$ cat src/rtl/board_cursor_ctrl_if.sv
// Move-request handshake between the cursor controller (master) and game_logic (slave).
// The master holds valid/src/dst stable until it sees ready on a clock edge.
interface board_cursor_ctrl_if #(
  parameter int LOC_W = 6
);
  logic             move_valid;
  logic [LOC_W-1:0] move_src;
  logic [LOC_W-1:0] move_dst;
  logic             move_ready;

  modport master (output move_valid, move_src, move_dst, input move_ready);
  modport slave  (input move_valid, move_src, move_dst, output move_ready);
endinterface

$ cat src/rtl/board_cursor_ctrl.sv
// Button conditioning, board cursor and two-press select FSM issuing move requests to game_logic.
// Optional feature macro: AUTO_REPEAT_EN (held direction buttons auto-repeat).
module board_cursor_ctrl #(
  parameter int BOARD_DIM       = 8,
  parameter int LOC_W           = 6,
  parameter int DEBOUNCE_CYCLES = 500000,
  parameter int WRAP            = 0,
  parameter int REPEAT_DELAY    = 12500000,
  parameter int REPEAT_PERIOD   = 5000000
) (
  input  logic             clk,
  input  logic             rst,
  input  logic             in_btn_up,
  input  logic             in_btn_down,
  input  logic             in_btn_left,
  input  logic             in_btn_right,
  input  logic             in_selected,
  output logic [LOC_W-1:0] location,
  output logic [LOC_W-1:0] sel_loc,
  output logic             sel_valid,
  board_cursor_ctrl_if.master req
);

  localparam int NB   = 5;
  localparam int DB_W = $clog2(DEBOUNCE_CYCLES + 1);
  localparam logic [DB_W-1:0]  DB_LAST = DB_W'(DEBOUNCE_CYCLES - 1);
  localparam logic [LOC_W-1:0] LAST    = LOC_W'(BOARD_DIM - 1);
  localparam logic [LOC_W-1:0] DIM     = LOC_W'(BOARD_DIM);

  localparam logic [1:0] ST_IDLE     = 2'd0;
  localparam logic [1:0] ST_PICKED   = 2'd1;
  localparam logic [1:0] ST_WAIT_ACK = 2'd2;

  // Bit order: 0 up, 1 down, 2 left, 3 right, 4 select.
  logic [NB-1:0]    raw_s, sync1_r, sync2_r, stable_s, stable_d_r, press_s;
  logic [3:0]       dir_s;
  logic             sel_press_s;
  logic [LOC_W-1:0] row_r, col_r, row_nxt_s, col_nxt_s;
  logic [LOC_W-1:0] location_r, sel_loc_r, move_src_r, move_dst_r;
  logic             sel_valid_r, move_valid_r;
  logic [1:0]       state_r;

  assign raw_s = {in_selected, in_btn_right, in_btn_left, in_btn_down, in_btn_up};

  // Two-flop synchroniser for the asynchronous buttons.
  always_ff @(posedge clk or negedge rst) begin
    if (!rst) begin
      sync1_r <= {NB{1'b0}};
      sync2_r <= {NB{1'b0}};
    end else begin
      sync1_r <= raw_s;
      sync2_r <= sync1_r;
    end
  end

  for (genvar g = 0; g < NB; g++) begin : g_db
    logic [DB_W-1:0] cnt_r;
    logic            level_r;
    // Debounce: the level flips after DEBOUNCE_CYCLES consecutive disagreeing samples.
    always_ff @(posedge clk or negedge rst) begin
      if (!rst) begin
        cnt_r   <= {DB_W{1'b0}};
        level_r <= 1'b0;
      end else if (sync2_r[g] == level_r) begin
        cnt_r <= {DB_W{1'b0}};
      end else if (cnt_r == DB_LAST) begin
        cnt_r   <= {DB_W{1'b0}};
        level_r <= sync2_r[g];
      end else begin
        cnt_r <= cnt_r + DB_W'(1'b1);
      end
    end
    assign stable_s[g] = level_r;
  end

  // Previous debounced level, for rising-edge detection.
  always_ff @(posedge clk or negedge rst) begin
    if (!rst) begin
      stable_d_r <= {NB{1'b0}};
    end else begin
      stable_d_r <= stable_s;
    end
  end

  assign press_s     = stable_s & ~stable_d_r;
  assign sel_press_s = press_s[4];

`ifdef AUTO_REPEAT_EN
  localparam int RPT_MAX = (REPEAT_DELAY > REPEAT_PERIOD) ? REPEAT_DELAY : REPEAT_PERIOD;
  localparam int RPT_W   = $clog2(RPT_MAX + 1);
  logic [3:0] rpt_s;

  for (genvar g = 0; g < 4; g++) begin : g_rpt
    logic [RPT_W-1:0] cnt_r;
    logic             armed_r;
    // cnt_r equals the number of edges since the press (or last repeat) while the level stays high.
    assign rpt_s[g] = stable_s[g] &&
                      (cnt_r == (armed_r ? RPT_W'(REPEAT_PERIOD) : RPT_W'(REPEAT_DELAY)));
    // Repeat timer: cleared on release, restarted after every emitted repeat.
    always_ff @(posedge clk or negedge rst) begin
      if (!rst) begin
        cnt_r   <= {RPT_W{1'b0}};
        armed_r <= 1'b0;
      end else if (!stable_s[g]) begin
        cnt_r   <= {RPT_W{1'b0}};
        armed_r <= 1'b0;
      end else if (rpt_s[g]) begin
        cnt_r   <= RPT_W'(1'b1);
        armed_r <= 1'b1;
      end else begin
        cnt_r <= cnt_r + RPT_W'(1'b1);
      end
    end
  end

  assign dir_s = press_s[3:0] | rpt_s;
`else
  assign dir_s = press_s[3:0];
`endif

  // Next cursor row/col: highest-priority direction only, clamp or wrap at the edge.
  always_comb begin
    row_nxt_s = row_r;
    col_nxt_s = col_r;
    if (dir_s[0]) begin
      if (row_r != {LOC_W{1'b0}}) row_nxt_s = row_r - LOC_W'(1'b1);
      else if (WRAP != 0)         row_nxt_s = LAST;
      else                        row_nxt_s = row_r;
    end else if (dir_s[1]) begin
      if (row_r != LAST)          row_nxt_s = row_r + LOC_W'(1'b1);
      else if (WRAP != 0)         row_nxt_s = {LOC_W{1'b0}};
      else                        row_nxt_s = row_r;
    end else if (dir_s[2]) begin
      if (col_r != {LOC_W{1'b0}}) col_nxt_s = col_r - LOC_W'(1'b1);
      else if (WRAP != 0)         col_nxt_s = LAST;
      else                        col_nxt_s = col_r;
    end else if (dir_s[3]) begin
      if (col_r != LAST)          col_nxt_s = col_r + LOC_W'(1'b1);
      else if (WRAP != 0)         col_nxt_s = {LOC_W{1'b0}};
      else                        col_nxt_s = col_r;
    end else begin
      row_nxt_s = row_r;
      col_nxt_s = col_r;
    end
  end

  // Cursor registers; location is kept as a flat index alongside row/col.
  always_ff @(posedge clk or negedge rst) begin
    if (!rst) begin
      row_r      <= {LOC_W{1'b0}};
      col_r      <= {LOC_W{1'b0}};
      location_r <= {LOC_W{1'b0}};
    end else begin
      row_r      <= row_nxt_s;
      col_r      <= col_nxt_s;
      location_r <= row_nxt_s * DIM + col_nxt_s;
    end
  end

  // Select FSM; it sees location_r, i.e. the cursor before any same-cycle move.
  always_ff @(posedge clk or negedge rst) begin
    if (!rst) begin
      state_r      <= ST_IDLE;
      sel_loc_r    <= {LOC_W{1'b0}};
      sel_valid_r  <= 1'b0;
      move_valid_r <= 1'b0;
      move_src_r   <= {LOC_W{1'b0}};
      move_dst_r   <= {LOC_W{1'b0}};
    end else begin
      case (state_r)
        ST_IDLE: begin
          if (sel_press_s) begin
            sel_loc_r   <= location_r;
            sel_valid_r <= 1'b1;
            state_r     <= ST_PICKED;
          end
        end
        ST_PICKED: begin
          if (sel_press_s) begin
            if (location_r == sel_loc_r) begin
              sel_valid_r <= 1'b0;
              state_r     <= ST_IDLE;
            end else begin
              move_src_r   <= sel_loc_r;
              move_dst_r   <= location_r;
              move_valid_r <= 1'b1;
              state_r      <= ST_WAIT_ACK;
            end
          end
        end
        ST_WAIT_ACK: begin
          if (req.move_ready) begin
            move_valid_r <= 1'b0;
            sel_valid_r  <= 1'b0;
            state_r      <= ST_IDLE;
          end
        end
        default: begin
          move_valid_r <= 1'b0;
          sel_valid_r  <= 1'b0;
          state_r      <= ST_IDLE;
        end
      endcase
    end
  end

  assign location       = location_r;
  assign sel_loc        = sel_loc_r;
  assign sel_valid      = sel_valid_r;
  assign req.move_valid = move_valid_r;
  assign req.move_src   = move_src_r;
  assign req.move_dst   = move_dst_r;

endmodule

$ cat src/flat_wrapper.sv
// flat-port wrapper written by rule: the top's interface ports become plain ports
module board_cursor_ctrl_flat 
#(
  parameter int BOARD_DIM       = 8,
  parameter int LOC_W           = 6,
  parameter int DEBOUNCE_CYCLES = 500000,
  parameter int WRAP            = 0,
  parameter int REPEAT_DELAY    = 12500000,
  parameter int REPEAT_PERIOD   = 5000000
)
  (clk, rst, in_btn_up, in_btn_down, in_btn_left, in_btn_right, in_selected, location, sel_loc, sel_valid, req_move_valid, req_move_src, req_move_dst, req_move_ready);
  board_cursor_ctrl_if #(.LOC_W(LOC_W)) req_i ();
  input  logic clk;
  input  logic rst;
  input  logic in_btn_up;
  input  logic in_btn_down;
  input  logic in_btn_left;
  input  logic in_btn_right;
  input  logic in_selected;
  output logic [LOC_W-1:0] location;
  output logic [LOC_W-1:0] sel_loc;
  output logic sel_valid;
  output wire logic [$bits(req_i.move_valid)-1:0] req_move_valid;
  output wire logic [$bits(req_i.move_src)-1:0] req_move_src;
  output wire logic [$bits(req_i.move_dst)-1:0] req_move_dst;
  input wire logic [$bits(req_i.move_ready)-1:0] req_move_ready;
  assign req_move_valid = req_i.move_valid;
  assign req_move_src = req_i.move_src;
  assign req_move_dst = req_i.move_dst;
  assign req_i.move_ready = req_move_ready;
  board_cursor_ctrl #(.BOARD_DIM(BOARD_DIM), .LOC_W(LOC_W), .DEBOUNCE_CYCLES(DEBOUNCE_CYCLES), .WRAP(WRAP), .REPEAT_DELAY(REPEAT_DELAY), .REPEAT_PERIOD(REPEAT_PERIOD)) u_core (.clk(clk), .rst(rst), .in_btn_up(in_btn_up), .in_btn_down(in_btn_down), .in_btn_left(in_btn_left), .in_btn_right(in_btn_right), .in_selected(in_selected), .location(location), .sel_loc(sel_loc), .sel_valid(sel_valid), .req(req_i));
endmodule
$ cat config.mk
export PLATFORM = asap7
export DESIGN_NAME = board_cursor_ctrl_flat
export DESIGN_NICKNAME = d
export VERILOG_FILES = /design/src/rtl/board_cursor_ctrl_if.sv /design/src/rtl/board_cursor_ctrl.sv /design/src/flat_wrapper.sv
export SDC_FILE = /design/constraint.sdc
export NUM_CORES = 1
export LEC_CHECK = 0
export BUFFER_PORTS_ARGS = -buffer_cell BUFx4_ASAP7_75t_R
export CAP_MARGIN = 20
export CORE_ASPECT_RATIO = 1.5
export CORE_MARGIN = 1.5
export CORE_UTILIZATION = 59
export CORNER = BC
export CTS_BUF_LIST = BUFx8_ASAP7_75t_R BUFx16f_ASAP7_75t_R
export CTS_CLUSTER_SIZE = 24
export DETAILED_ROUTE_END_ITERATION = 16
export HOLD_SLACK_MARGIN = 2.0
export PLACE_DENSITY = 0.79
export SYNTH_ARGS = -nofsm -noshare
export SYNTH_HDL_FRONTEND = slang
export SYNTH_SLANG_ARGS = --single-unit
export TNS_END_PERCENT = 30
$ cat constraint.sdc
# times in ps, capacitances in fF
create_clock -name clk -period 330 [get_ports clk]
set_clock_uncertainty 5 [all_clocks]
set_input_delay 66 -clock clk [delete_from_list [all_inputs] [get_ports clk]]
set_output_delay 66 -clock clk [all_outputs]
set_load 1 [all_outputs]
$ cat asap7_excerpts/config.mk
# Some lines of asap7/config.mk
# The design's config.mk overrides what is set with ?=.
export DONT_USE_CELLS          = *x1p*_ASAP7* *xp*_ASAP7*
export DONT_USE_CELLS          += SDF* ICG*
export IO_PLACER_H             ?= M4
export IO_PLACER_V             ?= M5
export MIN_ROUTING_LAYER       ?= M2
export MIN_CLK_ROUTING_LAYER   ?= M4
export MAX_ROUTING_LAYER       ?= M7
$ cat asap7_excerpts/tech.lef
# Some lines of asap7/lef/asap7_tech_1x_201209.lef
LAYER M1
  TYPE ROUTING ;
  DIRECTION VERTICAL ;
  PITCH 0.036 ;
  WIDTH 0.018 ;
END M1
LAYER M2
  TYPE ROUTING ;
  DIRECTION HORIZONTAL ;
  WIDTH 0.018 ;
  PITCH 0.045 0.036 ;
END M2
LAYER M3
  TYPE ROUTING ;
  DIRECTION VERTICAL ;
  PITCH 0.036 ;
  WIDTH 0.018 ;
END M3
LAYER M4
  TYPE ROUTING ;
  DIRECTION HORIZONTAL ;
  PITCH 0.048 ;
  WIDTH 0.024 ;
END M4
LAYER M5
  TYPE ROUTING ;
  DIRECTION VERTICAL ;
  PITCH 0.048 ;
  WIDTH 0.024 ;
END M5
LAYER M6
  TYPE ROUTING ;
  DIRECTION HORIZONTAL ;
  PITCH 0.064 ;
  WIDTH 0.032 ;
END M6
LAYER M7
  TYPE ROUTING ;
  DIRECTION VERTICAL ;
  PITCH 0.064 ;
  WIDTH 0.032 ;
  TYPE ROUTING ;
  DIRECTION VERTICAL ;
END M7
# Some lines of asap7/lef/asap7sc7p5t_28_R_1x_220121a.lef
SITE asap7sc7p5t
  CLASS CORE ;
  SIZE 0.054 BY 0.270 ;
END asap7sc7p5t
$ cat asap7_excerpts/setRC.tcl
# Some lines of asap7/setRC.tcl
# Resistance in kohm and capacitance in fF, per um of wire. Final timing uses extracted values instead.
set_layer_rc -layer M2 -resistance 4.62311E-02 -capacitance 1.84542E-01
set_layer_rc -layer M3 -resistance 3.63251E-02 -capacitance 1.53955E-01
set_layer_rc -layer M4 -resistance 2.03083E-02 -capacitance 1.89434E-01
set_layer_rc -layer M5 -resistance 1.93005E-02 -capacitance 1.71593E-01
set_layer_rc -layer M6 -resistance 1.18619E-02 -capacitance 1.76146E-01
set_layer_rc -layer M7 -resistance 1.25311E-02 -capacitance 1.47030E-01
set_wire_rc -signal -resistance 3.23151E-02 -capacitance 1.73323E-01
set_wire_rc -clock -resistance 5.13971E-02 -capacitance 1.44549E-01
$ cat asap7_excerpts/cells.lib
/* An excerpt, not the whole library; the values are those that the flow read. Cells: for some kinds
   of gate, the type with the most instances after synthesis of run 1. It also covers part of the
   worst setup path after synthesis of run 1. Some of that path's arcs have their delay table, with
   only the index points near the path's slews and loads. Of an arc's conditions, only those that
   set its delay on the path are kept. Further tables are examples, with their first few index
   points only. Units and nominal conditions, the same in each file, are given once. Everything else
   is left out. */
/* asap7/lib/NLDM/asap7sc7p5t_INVBUF_RVT_FF_nldm_220122.lib.gz */
library (asap7sc7p5t_INVBUF_RVT_FF_nldm_211120) {
  delay_model : table_lookup;
  capacitive_load_unit (1,ff);
  leakage_power_unit : "1pW";
  time_unit : "1ps";
  voltage_unit : "1V";
  nom_temperature : 0;
  nom_voltage : 0.77;
  operating_conditions (PVT_0P77V_0C) {
    process : 1;
    temperature : 0;
    voltage : 0.77;
  }
  lu_table_template (delay_template_7x7_x1) {
    variable_1 : input_net_transition;
    variable_2 : total_output_net_capacitance;
  }
  cell (BUFx2_ASAP7_75t_R) {
    area : 0.0729;
    pin (Y) {
      direction : output;
      function : "A";
      timing () {
        related_pin : "A";
        timing_sense : positive_unate;
        timing_type : combinational;
        cell_fall (delay_template_7x7_x1) {
          index_1 ("5, 10");
          index_2 ("2.88, 5.76, 11.52");
          values ( \
            "15.6055, 19.421, 26.363", \
            "17.2451, 21.0313, 27.9712" \
          );
        }
      }
    }
    pin (A) {
      direction : input;
      capacitance : 0.577042;
    }
  }
  cell (INVx1_ASAP7_75t_R) {
    area : 0.04374;
    leakage_power () {
      value : 32.6162;
    }
    pin (Y) {
      direction : output;
      function : "!A";
    }
    pin (A) {
      direction : input;
      capacitance : 0.683716;
    }
  }
}
/* asap7/lib/NLDM/asap7sc7p5t_OA_RVT_FF_nldm_211120.lib.gz */
library (asap7sc7p5t_OA_RVT_FF_nldm_211120) {
  lu_table_template (delay_template_7x7_x1) {
    variable_1 : input_net_transition;
    variable_2 : total_output_net_capacitance;
  }
  cell (OA211x2_ASAP7_75t_R) {
    area : 0.11664;
    pin (Y) {
      direction : output;
      function : "(A1 * B * C) + (A2 * B * C)";
      timing () {
        related_pin : "C";
        timing_sense : positive_unate;
        timing_type : combinational;
        when : "(A1 * A2 * B)";
        cell_fall (delay_template_7x7_x1) {
          index_1 ("5, 10, 20, 40");
          index_2 ("1.44, 2.88");
          values ( \
            "27.1437, 30.0481", \
            "28.6706, 31.5883", \
            "31.9513, 34.8739", \
            "39.046, 41.9706" \
          );
        }
      }
    }
    pin (A1) {
      direction : input;
      capacitance : 0.541166;
    }
    pin (A2) {
      direction : input;
      capacitance : 0.570419;
    }
    pin (B) {
      direction : input;
      capacitance : 0.437017;
    }
    pin (C) {
      direction : input;
      capacitance : 0.447261;
    }
  }
}
/* asap7/lib/NLDM/asap7sc7p5t_SIMPLE_RVT_FF_nldm_211120.lib.gz */
library (asap7sc7p5t_SIMPLE_RVT_FF_nldm_250407) {
  lu_table_template (delay_template_7x7) {
    variable_1 : input_net_transition;
    variable_2 : total_output_net_capacitance;
  }
  power_lut_template (power_template_7x7) {
    variable_1 : input_transition_time;
    variable_2 : total_output_net_capacitance;
  }
  cell (AND3x1_ASAP7_75t_R) {
    area : 0.08748;
    cell_leakage_power : 64.4823;
    leakage_power () {
      value : 64.4823;
    }
    pin (Y) {
      direction : output;
      function : "(A * B * C)";
      internal_power () {
        related_pin : "C";
        rise_power (power_template_7x7) {
          index_1 ("5, 10");
          index_2 ("0.72, 1.44, 2.88");
          values ( \
            "0.362125, 0.371959, 0.383826", \
            "0.351447, 0.361175, 0.373079" \
          );
        }
      }
    }
    pin (A) {
      direction : input;
      capacitance : 0.653322;
    }
    pin (B) {
      direction : input;
      capacitance : 0.612447;
    }
    pin (C) {
      direction : input;
      capacitance : 0.645417;
    }
  }
  cell (NAND2x1_ASAP7_75t_R) {
    area : 0.08748;
    cell_leakage_power : 73.0228;
    leakage_power () {
      value : 73.0228;
    }
    pin (Y) {
      direction : output;
      function : "(!A) + (!B)";
    }
    pin (A) {
      direction : input;
      capacitance : 1.07898;
    }
    pin (B) {
      direction : input;
      capacitance : 1.08055;
    }
  }
  cell (OR3x1_ASAP7_75t_R) {
    area : 0.08748;
    cell_leakage_power : 72.8067;
    leakage_power () {
      value : 72.8067;
    }
    pin (Y) {
      direction : output;
      function : "(A) + (B) + (C)";
    }
    pin (A) {
      direction : input;
      capacitance : 0.653695;
    }
    pin (B) {
      direction : input;
      capacitance : 0.613187;
    }
    pin (C) {
      direction : input;
      capacitance : 0.646268;
    }
  }
  cell (XNOR2x2_ASAP7_75t_R) {
    area : 0.16038;
    pin (Y) {
      direction : output;
      function : "(A * B) + (!A * !B)";
      timing () {
        related_pin : "B";
        timing_sense : non_unate;
        timing_type : combinational;
        cell_rise (delay_template_7x7) {
          index_1 ("5, 10, 20");
          index_2 ("1.44, 2.88, 5.76");
          values ( \
            "20.2804, 22.5535, 26.6155", \
            "21.748, 24.0141, 28.081", \
            "24.3823, 26.647, 30.717" \
          );
        }
      }
    }
    pin (A) {
      direction : input;
      capacitance : 1.08224;
    }
    pin (B) {
      direction : input;
      capacitance : 1.01434;
    }
  }
}
/* asap7/lib/NLDM/asap7sc7p5t_SEQ_RVT_FF_nldm_220123.lib */
library (asap7sc7p5t_SEQ_RVT_FF_nldm_220123) {
  lu_table_template (delay_template_7x7) {
    variable_1 : input_net_transition;
    variable_2 : total_output_net_capacitance;
  }
  power_lut_template (passive_power_template_7x1) {
    variable_1 : input_transition_time;
  }
  cell (DFFASRHQNx1_ASAP7_75t_R) {
    area : 0.37908;
    leakage_power () {
      value : 190.671;
    }
    pin (QN) {
      direction : output;
      function : "IQN";
      timing () {
        related_pin : "CLK";
        timing_sense : non_unate;
        timing_type : rising_edge;
        cell_rise (delay_template_7x7) {
          index_1 ("5, 10");
          index_2 ("1.44, 2.88, 5.76");
          values ( \
            "40.4758, 46.3054, 55.9834", \
            "42.001, 47.8334, 57.5094" \
          );
        }
      }
    }
    pin (CLK) {
      direction : input;
      capacitance : 0.503152;
      internal_power () {
        when : "(!D * !RESETN * !SETN * !QN)";
        rise_power (passive_power_template_7x1) {
          index_1 ("5, 10");
          values ( \
            "0.3345, 0.32966" \
          );
        }
      }
    }
    pin (D) {
      direction : input;
      capacitance : 0.623429;
    }
    pin (RESETN) {
      direction : input;
      capacitance : 0.802909;
    }
    pin (SETN) {
      direction : input;
      capacitance : 1.16446;
    }
    ff (IQN,IQNN) {
      clear : "!SETN";
      clocked_on : "CLK";
      next_state : "!D";
      preset : "!RESETN";
    }
  }
}
# Cells and area after synthesis of run 1, for the excerpt's cell types
[synth_cells_by_type] lib_cell="DFFASRHQNx1" n=152 area_um2=57.620
[synth_cells_by_type] lib_cell="INVx1" n=79 area_um2=3.455
[synth_cells_by_type] lib_cell="AND3x1" n=72 area_um2=6.299
[synth_cells_by_type] lib_cell="NAND2x1" n=66 area_um2=5.774
[synth_cells_by_type] lib_cell="OR3x1" n=43 area_um2=3.762
[synth_cells_by_type] lib_cell="BUFx2" n=22 area_um2=1.604
[synth_cells_by_type] lib_cell="XNOR2x2" n=18 area_um2=2.887
[synth_cells_by_type] lib_cell="OA211x2" n=7 area_um2=0.816
[synth_cells_by_type] lib_cell="types not in the excerpt (31)" n=273 area_um2=29.670
[synth_cells_by_type] lib_cell="total" n=732 area_um2=111.887

# Cell delays on the worst setup path before layout of run 1
# Ideal clock, no wire load.
[synth_launch] path_kind="reg-to-reg" launch_clk_at_ps=0.0
[synth_path_arcs] lib_cell="DFFASRHQNx1" pins="CLK -> QN" edge_in_out="rise -> rise" input_transition_ps=0.0 fanout=4 load_cap_fF=3.80 cell_delay_ps=47.9 t_out_ps=47.9
[synth_path_arcs] lib_cell="INVx1" pins="A -> Y" edge_in_out="rise -> fall" input_transition_ps=32.7 fanout=6 load_cap_fF=3.78 cell_delay_ps=19.6 t_out_ps=67.5
[synth_path_arcs] lib_cell="OA211x2" pins="C -> Y" edge_in_out="fall -> fall" input_transition_ps=25.2 fanout=1 load_cap_fF=0.58 cell_delay_ps=32.0 t_out_ps=99.5
[synth_path_arcs] lib_cell="BUFx2" pins="A -> Y" edge_in_out="fall -> fall" input_transition_ps=9.1 fanout=8 load_cap_fF=6.80 cell_delay_ps=22.0 t_out_ps=121.5
[synth_path_arcs] lib_cell="XNOR2x2" pins="B -> Y" edge_in_out="fall -> rise" input_transition_ps=19.8 fanout=2 load_cap_fF=1.53 cell_delay_ps=24.5 t_out_ps=146.0
[synth_path_arcs] lib_cell="AOI221x1" pins="B1 -> Y" edge_in_out="rise -> fall" input_transition_ps=9.4 fanout=1 load_cap_fF=2.24 cell_delay_ps=17.8 t_out_ps=163.8
[synth_path_arcs] lib_cell="FAx1" pins="B -> CON" edge_in_out="fall -> rise" input_transition_ps=32.8 fanout=1 load_cap_fF=0.68 cell_delay_ps=22.4 t_out_ps=186.2
[synth_path_arcs] lib_cell="INVx1" pins="A -> Y" edge_in_out="rise -> fall" input_transition_ps=28.8 fanout=3 load_cap_fF=2.69 cell_delay_ps=15.6 t_out_ps=201.8
[synth_path_arcs] lib_cell="OR4x1" pins="A -> Y" edge_in_out="fall -> fall" input_transition_ps=19.5 fanout=1 load_cap_fF=0.44 cell_delay_ps=24.2 t_out_ps=226.0
[synth_path_arcs] lib_cell="OA211x2" pins="C -> Y" edge_in_out="fall -> fall" input_transition_ps=8.4 fanout=1 load_cap_fF=0.92 cell_delay_ps=27.1 t_out_ps=253.2
[synth_path_arcs] lib_cell="XNOR2x2" pins="B -> Y" edge_in_out="fall -> rise" input_transition_ps=9.9 fanout=1 load_cap_fF=0.62 cell_delay_ps=20.4 t_out_ps=273.6
[synth_path_end] arrival_ps=273.6 t_required_ps=310.3 slack_ps=36.7

==> results.cfg, run 1 <==
[route]
tritonroute_pass_1_iters = 4
wl_mm = 1.85
post_drt_via_cell_ratio = 6.80
drt_first_iter_violations = 194
wl_m3_mm = 1.07
m4_wire_length_um = 135
wl_per_cell_um = 1.75
route.layer.m2.wl_um = 623
routed-via-count = 7226
remaining_drc_errors = 0
antenna_violating_nets_post_route = 0

[layout]
num-nets-final = 934
final_cell_mix = DFFASRHQNx1_ASAP7_75t_R (152), TIEHIx1_ASAP7_75t_R (152), INVx1_ASAP7_75t_R (81)
antenna-diode-count = 0
final-instance-count-excl-fill = 1062
stdcell_area_um2 = 132
areaGrowthSynthToFinish_pct = 17.7
drive_gt1_share_pct = 24.0

[cts]
cts_setup_buffers = 0
clock_latency_ps = 64
cts_buffers = 17
ctsResizeCount = 0
cts-htree-levels = 4
tritoncts = built
ctsLongestPathBuffers = 2
ctsRootBufferMaster = BUFx8_ASAP7_75t_R
clkTransAtPathRegs_ps = 10
cts_sinks = 152

[die]
pin_count = 34
core_area_um2 = 187
dieArea_um2 = 283
floorplan.rows = 62
chipHeight_um = 19.9
die_x_um = 14.2
initial_core_util_pct = 59.8

[placed_design]
placedCellCount = 1025
dp_slack_ps = 30.3
gp_congestion = 0.535
dpl-instance-area_um2 = 125
hpwl_mm = 1.36
placement.io_buffers = 33

[sta]
setup_tns_ps = 0
max_clock_freq_mhz = 3220
slew_headroom_pct = 60.6
finalSetupViolations = 0
postLayoutSetupSlackWorst_ps = 19.7
rsz0062_at_grt = no
finalCritPeriodShare_pct = 94.0
final-max-slew-violation-count = 0
worst-slew-pin-transition_ps = 126
hold_viol = 0
min_period_ps = 310

[yosys]
avgSynthCellArea_um2 = 0.153
synth-seq-cells = 152
seq_area_frac_synth_pct = 51.5
synthesis.instances = 732
yosysWarnings = 1
netlist_area_um2 = 112
count_of_different_cell_masters_after_synthesis = 39

[hold_path]
worst_hold_path.endpoint = u_core.sync1_r[0]$_DFF_PN0_
min-delay-path-class = input port to register
holdCritStartpoint = in_btn_up
worstHoldPathCells = 2

[critical_path]
cp_data_arrival_time_ps = 349
critical_path.max_fanout = 6
critPathKind = register to register
type_of_origin_of_the_critical_path = register
worst-r2r-setup-slack_ps = 20
worst_r2r_path_depth = 10
r2r-end = u_core.location[5]$_DFF_PN0_
critical_path.reg2reg.startpoint = u_core.g_db[1].level_r$_DFFE_PN0P_
end_kind = register
cp_data_required_time_ps = 368

[grt]
global_route.usage.total_pct = 8.33
globalRouteOverflowTotal = 0
grt_start_max_net_pins = 63
via_count_of_the_first_global_routing_pass = 6958
wire_length_of_the_first_global_routing_pass_mm = 3.15

[power]
post-layout-total-power_uw = 1300
vdd_ir_drop_max_uv = 9300
power-per-cell-area_nw_per_um2 = 9860
p_leak_uw = 0.0654

[run_status]
run_status = complete, no violations

[run]
drv.max_cap_violation_count = 0
-- stage by stage --
| step | util (%) | hold WS (ps) |
|---|---|---|
| floorplan | - | 25.8 |
| global route | 70.4 | 11.7 |
| finish | 70.4 | 12.9 |
| CTS | 70.3 | 2.62 |
| detailed placement | 66.6 | 26.3 |
| global placement | 66.6 | 26.1 |
-- area by class of cell --
cell class | instances | area [um2]
clock buffer | 17 | 5.31
clock inverter | 15 | 1.47
fill | 921 | 55.4
inverter | 79 | 3.46
multi-input combinational | 475 | 48.8
sequential | 152 | 57.6
tap | 124 | 3.62
tie | 152 | 6.65
timing repair buffer | 48 | 4.72
-- routing by layer --
layer	part of all wire [%]	track usage (%)	vias to the layer above
M1	-	-	2733
M2	34	17.2	4102
M3	57	19.0	360
M4	7.3	2.13	31
M5	1.6	1.97	0
M6	0	0	0
M7	0	0	-
-- power by group --
part / internal (uW) / switching, uW
combinational: 19.8 / 43.3
clock: 490 / 328
sequential: 407 / 9.82
-- registers in the layout (all words and copies together) (netlist names), 3 cells and up --
name	cells
u_core.col_r	6
u_core.g_db.cnt_r	95
u_core.g_db.level_r	5
u_core.location	3
u_core.req.move_dst	6
u_core.req.move_src	6
u_core.row_r	6
u_core.sel_loc	6
u_core.stable_d_r	5
u_core.sync1_r	5
u_core.sync2_r	5
-- how the worst max path moves through the flow --
stage                                        end  slack, ps                               start  cells after the start
floorplan           u_core.location[5]$_DFF_PN0_         37  u_core.g_db[1].level_r$_DFFE_PN0P_                     10
global placement    u_core.location[5]$_DFF_PN0_         33  u_core.g_db[1].level_r$_DFFE_PN0P_                     10
detailed placement  u_core.location[5]$_DFF_PN0_         30  u_core.g_db[1].level_r$_DFFE_PN0P_                     10
CTS                 u_core.location[5]$_DFF_PN0_         20  u_core.g_db[1].level_r$_DFFE_PN0P_                     10
global route        u_core.location[5]$_DFF_PN0_         13  u_core.g_db[1].level_r$_DFFE_PN0P_                     10
finish              u_core.location[5]$_DFF_PN0_         20  u_core.g_db[1].level_r$_DFFE_PN0P_                     10
-- cell usage after synthesis --
library cell,count,area [um2]
AND2x2_ASAP7_75t_R,34,2.97
AND3x1_ASAP7_75t_R,72,6.30
AND3x2_ASAP7_75t_R,2,0.204
AND4x1_ASAP7_75t_R,20,2.04
AND5x1_ASAP7_75t_R,6,0.700
AO21x1_ASAP7_75t_R,19,1.66
AO221x1_ASAP7_75t_R,4,0.583
AO22x1_ASAP7_75t_R,1,0.131
AO32x1_ASAP7_75t_R,3,0.350
AOI211x1_ASAP7_75t_R,2,0.350
AOI21x1_ASAP7_75t_R,7,0.816
AOI221x1_ASAP7_75t_R,2,0.408
AOI22x1_ASAP7_75t_R,2,0.292
BUFx2_ASAP7_75t_R,22,1.60
BUFx3_ASAP7_75t_R,2,0.175
BUFx6f_ASAP7_75t_R,1,0.146
DFFASRHQNx1_ASAP7_75t_R,152,57.6
FAx1_ASAP7_75t_R,1,0.204
INVx1_ASAP7_75t_R,79,3.46
NAND2x1_ASAP7_75t_R,66,5.77
NAND3x1_ASAP7_75t_R,1,0.160
NOR2x1_ASAP7_75t_R,18,1.57
NOR3x1_ASAP7_75t_R,2,0.321
OA211x2_ASAP7_75t_R,7,0.816
OA21x2_ASAP7_75t_R,30,3.06
OA31x2_ASAP7_75t_R,1,0.219
OAI21x1_ASAP7_75t_R,24,2.80
OR2x2_ASAP7_75t_R,26,2.27
OR3x1_ASAP7_75t_R,43,3.76
OR3x2_ASAP7_75t_R,1,0.102
OR3x4_ASAP7_75t_R,3,0.394
OR4x1_ASAP7_75t_R,24,2.45
OR4x2_ASAP7_75t_R,2,0.233
OR5x1_ASAP7_75t_R,10,1.17
OR5x2_ASAP7_75t_R,1,0.131
TIEHIx1_ASAP7_75t_R,1,0.0437
XNOR2x1_ASAP7_75t_R,1,0.175
XNOR2x2_ASAP7_75t_R,18,2.89
XOR2x2_ASAP7_75t_R,22,3.53
-- worst max-delay path, cell delays in order (launching register included) --
cell and delay (ps):
DFFASRHQNx1_ASAP7_75t_R 52, INVx1_ASAP7_75t_R 23, AO22x1_ASAP7_75t_R 34, OR5x1_ASAP7_75t_R 32, AND4x1_ASAP7_75t_R 17, OR2x2_ASAP7_75t_R 20
FAx1_ASAP7_75t_R 14, INVx1_ASAP7_75t_R 16, OR4x1_ASAP7_75t_R 26, OA211x2_ASAP7_75t_R 28, XNOR2x2_ASAP7_75t_R 21
-- repair_timing --
action	4_1_cts	5_1_grt
endpoints found under the hold margin	3	2
endpoints found under the setup margin	0	0
hold buffers	3	2
-- cell families after synthesis --
logic type      count (synthesis)  synth area share [%]
simple gates                  331                  27.3
other cells                     1                0.0391
xor+xnor                       41                  5.89
fa+ha+maj                       1                 0.182
flops                         152                  51.5
buf+inv                       104                  4.81
compound gates                102                  10.3
No activity file was read; power rests on OpenSTA's default activity.
==> run 2: changes to the inputs <==
--- a/config.mk
+++ b/config.mk
@@ -9,13 +9,13 @@
 export CAP_MARGIN = 20
 export CORE_ASPECT_RATIO = 1.5
 export CORE_MARGIN = 1.5
-export CORE_UTILIZATION = 59
+export CORE_UTILIZATION = 60
 export CORNER = BC
 export CTS_BUF_LIST = BUFx8_ASAP7_75t_R BUFx16f_ASAP7_75t_R
 export CTS_CLUSTER_SIZE = 24
 export DETAILED_ROUTE_END_ITERATION = 16
 export HOLD_SLACK_MARGIN = 2.0
-export PLACE_DENSITY = 0.79
+export PLACE_DENSITY = 0.8
 export SYNTH_ARGS = -nofsm -noshare
 export SYNTH_HDL_FRONTEND = slang
 export SYNTH_SLANG_ARGS = --single-unit
==> constraint.sdc (replaced) <==
# times in ps, capacitances in fF
create_clock -name clk -period 330 [get_ports clk]
set_clock_uncertainty 5 [all_clocks]
set_input_delay 33 -clock clk [delete_from_list [all_inputs] [get_ports clk]]
set_output_delay 33 -clock clk [all_outputs]
set_load 1 [all_outputs]
==> run 2 against run 1 <==
Global-route usage up 0.15 points; cell count up 1.0%; setup slack better by 5.1 ps.
==> results.cfg, run 2 (same netlist as run 1, synthesis figures left out) <==
[sta]
max_clock_freq_mhz = 3280
worst-slew-pin-transition_ps = 129
rsz0062_at_grt = no
hold_viol = 0
min_period_ps = 305
finalSetupViolations = 0
slew_headroom_pct = 59.5
final-max-slew-violation-count = 0
setup_tns_ps = 0
finalCritPeriodShare_pct = 92.5

[critical_path]
r2r-end = u_core.location[5]$_DFF_PN0_
critPathKind = register to register
type_of_origin_of_the_critical_path = register
worst_r2r_path_depth = 10
worst-r2r-setup-slack_ps = 25
end_kind = register
cp_data_required_time_ps = 367
cp_data_arrival_time_ps = 342
critical_path.reg2reg.startpoint = u_core.g_db[1].level_r$_DFFE_PN0P_
critical_path.max_fanout = 6

[cts]
ctsLongestPathBuffers = 2
tritoncts = built
cts_sinks = 152
cts-htree-levels = 4
cts_setup_buffers = 0
cts.hold.buffers_added = 19
ctsResizeCount = 0
clkTransAtPathRegs_ps = 10
ctsRootBufferMaster = BUFx8_ASAP7_75t_R
cts_buffers = 17
clock_latency_ps = 59

[die]
dieArea_um2 = 279
core_area_um2 = 183
die_x_um = 14.1
chipHeight_um = 19.7
floorplan.rows = 61
initial_core_util_pct = 61.1
pin_count = 34

[route]
drt_first_iter_violations = 206
wl_per_cell_um = 1.72
post_drt_via_cell_ratio = 6.82
route.layer.m2.wl_um = 637
wl_m3_mm = 1.04
tritonroute_pass_1_iters = 4
m4_wire_length_um = 137
antenna_violating_nets_post_route = 0
routed-via-count = 7317
remaining_drc_errors = 0
wl_mm = 1.85

[hold_path]
worstHoldPathCells = 4
holdCritStartpoint = in_btn_up
worst_hold_path.endpoint = u_core.sync1_r[0]$_DFF_PN0_
min-delay-path-class = input port to register

[power]
share_seq_of_total_power_pct = 31.5
comb_power_share_pct = 5.0
vdd_ir_drop_max_uv = 8140
internal_power_uw = 941
power_share_of_the_clock_group_pct = 63.5
post-layout-total-power_uw = 1320
power.share.switching_pct = 28.8
power-per-cell-area_nw_per_um2 = 9910
p_leak_uw = 0.0660
power_switching_uw = 380

[placed_design]
hpwl_mm = 1.32
gp_congestion = 0.533
placement.io_buffers = 33

[layout]
drive_gt1_share_pct = 25.1
areaGrowthSynthToFinish_pct = 19.2
largest_reg_flops = 95
final_cell_mix = DFFASRHQNx1_ASAP7_75t_R (152), TIEHIx1_ASAP7_75t_R (152), INVx1_ASAP7_75t_R (80)
largest_register = u_core.g_db.cnt_r
num-nets-final = 947
antenna-diode-count = 0

[grt]
global_route.usage.total_pct = 8.48
grt_start_max_net_pins = 68
globalRouteOverflowTotal = 0
via_count_of_the_first_global_routing_pass = 6950
wire_length_of_the_first_global_routing_pass_mm = 3.19

[run_status]
run_status = complete, no violations

[run]
drv.max_cap_violation_count = 0
-- run 2: layer usage --
metal	GRT usage [%]	part of all wire, %
M2	18.1	34
M3	18.8	56
M4	1.85	7.4
M5	2.45	1.8
M6	0	0
M7	0	0
-- run 2: worst max-delay path, cell delays in order (launching register included) --
cell and delay (ps):
DFFASRHQNx1_ASAP7_75t_R 52, INVx1_ASAP7_75t_R 23, AO22x1_ASAP7_75t_R 34, OR5x1_ASAP7_75t_R 32
AND4x1_ASAP7_75t_R 18, OR2x2_ASAP7_75t_R 20, FAx1_ASAP7_75t_R 15, INVx1_ASAP7_75t_R 16
OR4x1_ASAP7_75t_R 26, OA211x2_ASAP7_75t_R 28, XNOR2x2_ASAP7_75t_R 21
-- run 2: power groups by stage --
| stage | clock (uW) | combinational (uW) | sequential (uW) |
|---|---|---|---|
| 6_report | 839 | 65.9 | 417 |
| 5_1_grt | 869 | 70.5 | 417 |
| 4_1_cts | 846 | 65.1 | 417 |
| 3_5_place_dp | 0 | 60.1 | 425 |
| 3_3_place_gp | 0 | 59.5 | 425 |
| 2_1_floorplan | 0 | 41.1 | 424 |
-- run 2: how the worst max path moves through the flow --
stage | start | to | slack [ps] | cells after the start
finish | u_core.g_db[1].level_r$_DFFE_PN0P_ | u_core.location[5]$_DFF_PN0_ | 25 | 10
CTS | u_core.g_db[1].level_r$_DFFE_PN0P_ | u_core.location[5]$_DFF_PN0_ | 25 | 10
global route | u_core.g_db[1].level_r$_DFFE_PN0P_ | u_core.location[5]$_DFF_PN0_ | 15 | 10
global placement | u_core.g_db[1].level_r$_DFFE_PN0P_ | u_core.location[5]$_DFF_PN0_ | 33 | 10
floorplan | u_core.g_db[1].level_r$_DFFE_PN0P_ | u_core.location[5]$_DFF_PN0_ | 37 | 10
detailed placement | u_core.g_db[1].level_r$_DFFE_PN0P_ | u_core.location[5]$_DFF_PN0_ | 30 | 10
-- run 2: area by class of cell --
type                    count  area [um2]
fillers                   859        49.9
tie cells                 152        6.65
flip-flops and latches    152        57.6
clock inverters            13        1.97
inverters                  79        3.46
well taps                 122        3.56
multi-input cells         475        48.8
repair buffers             61        5.60
clock buffers              19        5.66
-- run 2: through the flow --
stage / worst slack, ps / util [%] / instance area (um2) / std cells / hold slack (ps)
final: 24.8 / 72.8 / 133 / 1073 / 8.16
after global routing: 15.0 / 72.8 / 133 / 1073 / 7.45
after CTS: 25.1 / 72.8 / 133 / 1073 / 6.57
after detailed placement: 29.6 / 67.9 / 124 / 1022 / 26.2
after global placement: 33.2 / 67.9 / 124 / 1022 / 26.1
after floorplan: 36.7 / - / 118 / 883 / 11.1
==> run 3: changes to the inputs <==
--- a/config.mk
+++ b/config.mk
@@ -8,7 +8,6 @@
 export BUFFER_PORTS_ARGS = -buffer_cell BUFx4_ASAP7_75t_R
 export CAP_MARGIN = 20
 export CORE_ASPECT_RATIO = 1.5
-export CORE_MARGIN = 1.5
 export CORE_UTILIZATION = 60
 export CORNER = BC
 export CTS_BUF_LIST = BUFx8_ASAP7_75t_R BUFx16f_ASAP7_75t_R
==> run 3 against run 2 <==
The run now ends with negative hold slack unresolved; sequential power about the same; combinational power about the same; via count down 0.34%; core utilization down 0.15 points; die area down 12%.
==> results.cfg, run 3 (same netlist as run 1, synthesis figures left out) <==
[critical_path]
type_of_origin_of_the_critical_path = register
cp_data_required_time_ps = 371
cp_data_arrival_time_ps = 347
critPathKind = register to register
end_kind = register
critical_path.max_fanout = 8

[grt]
grt_start_max_net_pins = 75
wire_length_of_the_first_global_routing_pass_mm = 3.12
via_count_of_the_first_global_routing_pass = 6922
global_route.usage.total_pct = 9.39
globalRouteOverflowTotal = 0

[power]
vdd_ir_drop_max_uv = 7700
power.share.switching_pct = 29.0
internal_power_uw = 928
power-per-cell-area_nw_per_um2 = 9870
power_switching_uw = 379
comb_power_share_pct = 5.0
share_seq_of_total_power_pct = 31.9
power_share_of_the_clock_group_pct = 63.1
p_leak_uw = 0.0658

[route]
m4_wire_length_um = 124
route.layer.m2.wl_um = 609
wl_mm = 1.84
remaining_drc_errors = 0
antenna_violating_nets_post_route = 0
post_drt_via_cell_ratio = 6.81
tritonroute_pass_1_iters = 4
wl_m3_mm = 1.07
drt_first_iter_violations = 203
wl_per_cell_um = 1.72
routed-via-count = 7292

[layout]
num-fill-cells = 852
num-nets-final = 945
drive_gt1_share_pct = 24.9
final-instance-count-excl-fill = 1070
areaGrowthSynthToFinish_pct = 18.4
largest_reg_flops = 95
antenna-diode-count = 0
final_cell_mix = DFFASRHQNx1_ASAP7_75t_R (152), TIEHIx1_ASAP7_75t_R (152), INVx1_ASAP7_75t_R (80)
multi_input_comb_area_um2 = 48.8
register_area_um2 = 57.6
largest_register = u_core.g_db.cnt_r
finish.utilization_pct = 72.6

[die]
initial_core_util_pct = 61.4
die_x_um = 13.1
pin_count = 34
dieArea_um2 = 246
chipHeight_um = 18.7
core_area_um2 = 182
floorplan.rows = 61

[sta]
rsz0062_at_grt = no
final-max-slew-violation-count = 0
slew_headroom_pct = 47.1
setup_tns_ps = 0
finalCritPeriodShare_pct = 93.0
max_clock_freq_mhz = 3260
worst-slew-pin-transition_ps = 169
min_period_ps = 307
finalSetupViolations = 0
fin_hold_ws_ps = -2.80
hold_viol = 2

[cts]
cts_sinks = 152
clock_latency_ps = 61
ctsRootBufferMaster = BUFx8_ASAP7_75t_R
clkTransAtPathRegs_ps = 11
cts-htree-levels = 4
ctsResizeCount = 0
ctsLongestPathBuffers = 2
cts_buffers = 17
tritoncts = built

[hold_path]
min-delay-path-class = input port to asynchronous set/reset pin

[run_status]
run_status = complete, but fails checks
violations_in_the_final_reports = negative hold slack

[placed_design]
placedCellCount = 1022
placement.io_buffers = 33
hpwl_mm = 1.32
gp_congestion = 0.602

[run]
drv.max_cap_violation_count = 0
[run 3: worst paths after layout]
path,cells after the start,from,endpoint,slack (ps)
worst max register to register,10,u_core.col_r[0]$_DFFE_PN0P_,u_core.location[5]$_DFF_PN0_,23
worst max-delay path,10,u_core.col_r[0]$_DFFE_PN0P_,u_core.location[5]$_DFF_PN0_,23
worst min-delay path,2,rst,u_core.g_db[2].cnt_r[4]$_DFF_PN0_,-3
worst min register to register,1,u_core.sync1_r[0]$_DFF_PN0_,u_core.sync2_r[0]$_DFF_PN0_,24
max in group asynchronous,3,rst,u_core.g_db[1].cnt_r[4]$_DFF_PN0_,211
min in group clk,4,in_btn_right,u_core.sync1_r[3]$_DFF_PN0_,7
[run 3: what timing repair did]
| action | in CTS | in global routing |
|---|---|---|
| endpoints found under the setup margin | 0 | 0 |
| hold buffers | 17 | 0 |
| setup buffers | 0 | 0 |
| endpoints found under the hold margin | 48 | 0 |
[run 3: power groups by stage]
stage                     Sequential, uW  Combinational, uW  Clock (uW)
after detailed placement             425               60.2           0
after CTS                            417               64.8         833
after global placement               425               59.7           0
final                                417               65.6         825
after floorplan                      424               41.1           0
after global routing                 417               69.9         853
[run 3: final cells by class]
type / instances / area share [%]
Tap cell: 122 / 2.69
Multi-Input combinational cell: 475 / 36.9
Tie cell: 152 / 5.02
Clock buffer: 18 / 4.14
Sequential cell: 152 / 43.5
Inverter: 79 / 2.61
Clock inverter: 13 / 1.03
Timing Repair Buffer: 59 / 4.12
[run 3: worst max-delay path: stages, from the launching register on]
cell                     delay [ps]
DFFASRHQNx1_ASAP7_75t_R          60
OR3x1_ASAP7_75t_R                31
OR3x1_ASAP7_75t_R                22
OR5x1_ASAP7_75t_R                32
AND4x1_ASAP7_75t_R               18
OR2x2_ASAP7_75t_R                20
FAx1_ASAP7_75t_R                 15
INVx1_ASAP7_75t_R                17
OR4x1_ASAP7_75t_R                25
OA211x2_ASAP7_75t_R              28
XNOR2x2_ASAP7_75t_R              21
[run 3: through the flow]
stage	hold slack [ps]	setup slack (ps)	instance area [um2]	total power (uW)
finish	-2.80	23.1	132	1310
global route	4.02	14.7	132	1340
CTS	5.66	23.7	132	1320
detailed placement	26.2	26.9	124	485
global placement	26.1	28.1	124	484
floorplan	11.1	36.7	118	465
[run 3: layer usage]
layer	vias up	part of all wire (%)	global-route usage, %
M4	35	6.8	2.20
M1	2754	-	-
M3	414	58	21.7
M2	4089	33	19.2
M6	0	0	0
M7	-	0	0
M5	0	1.9	2.52
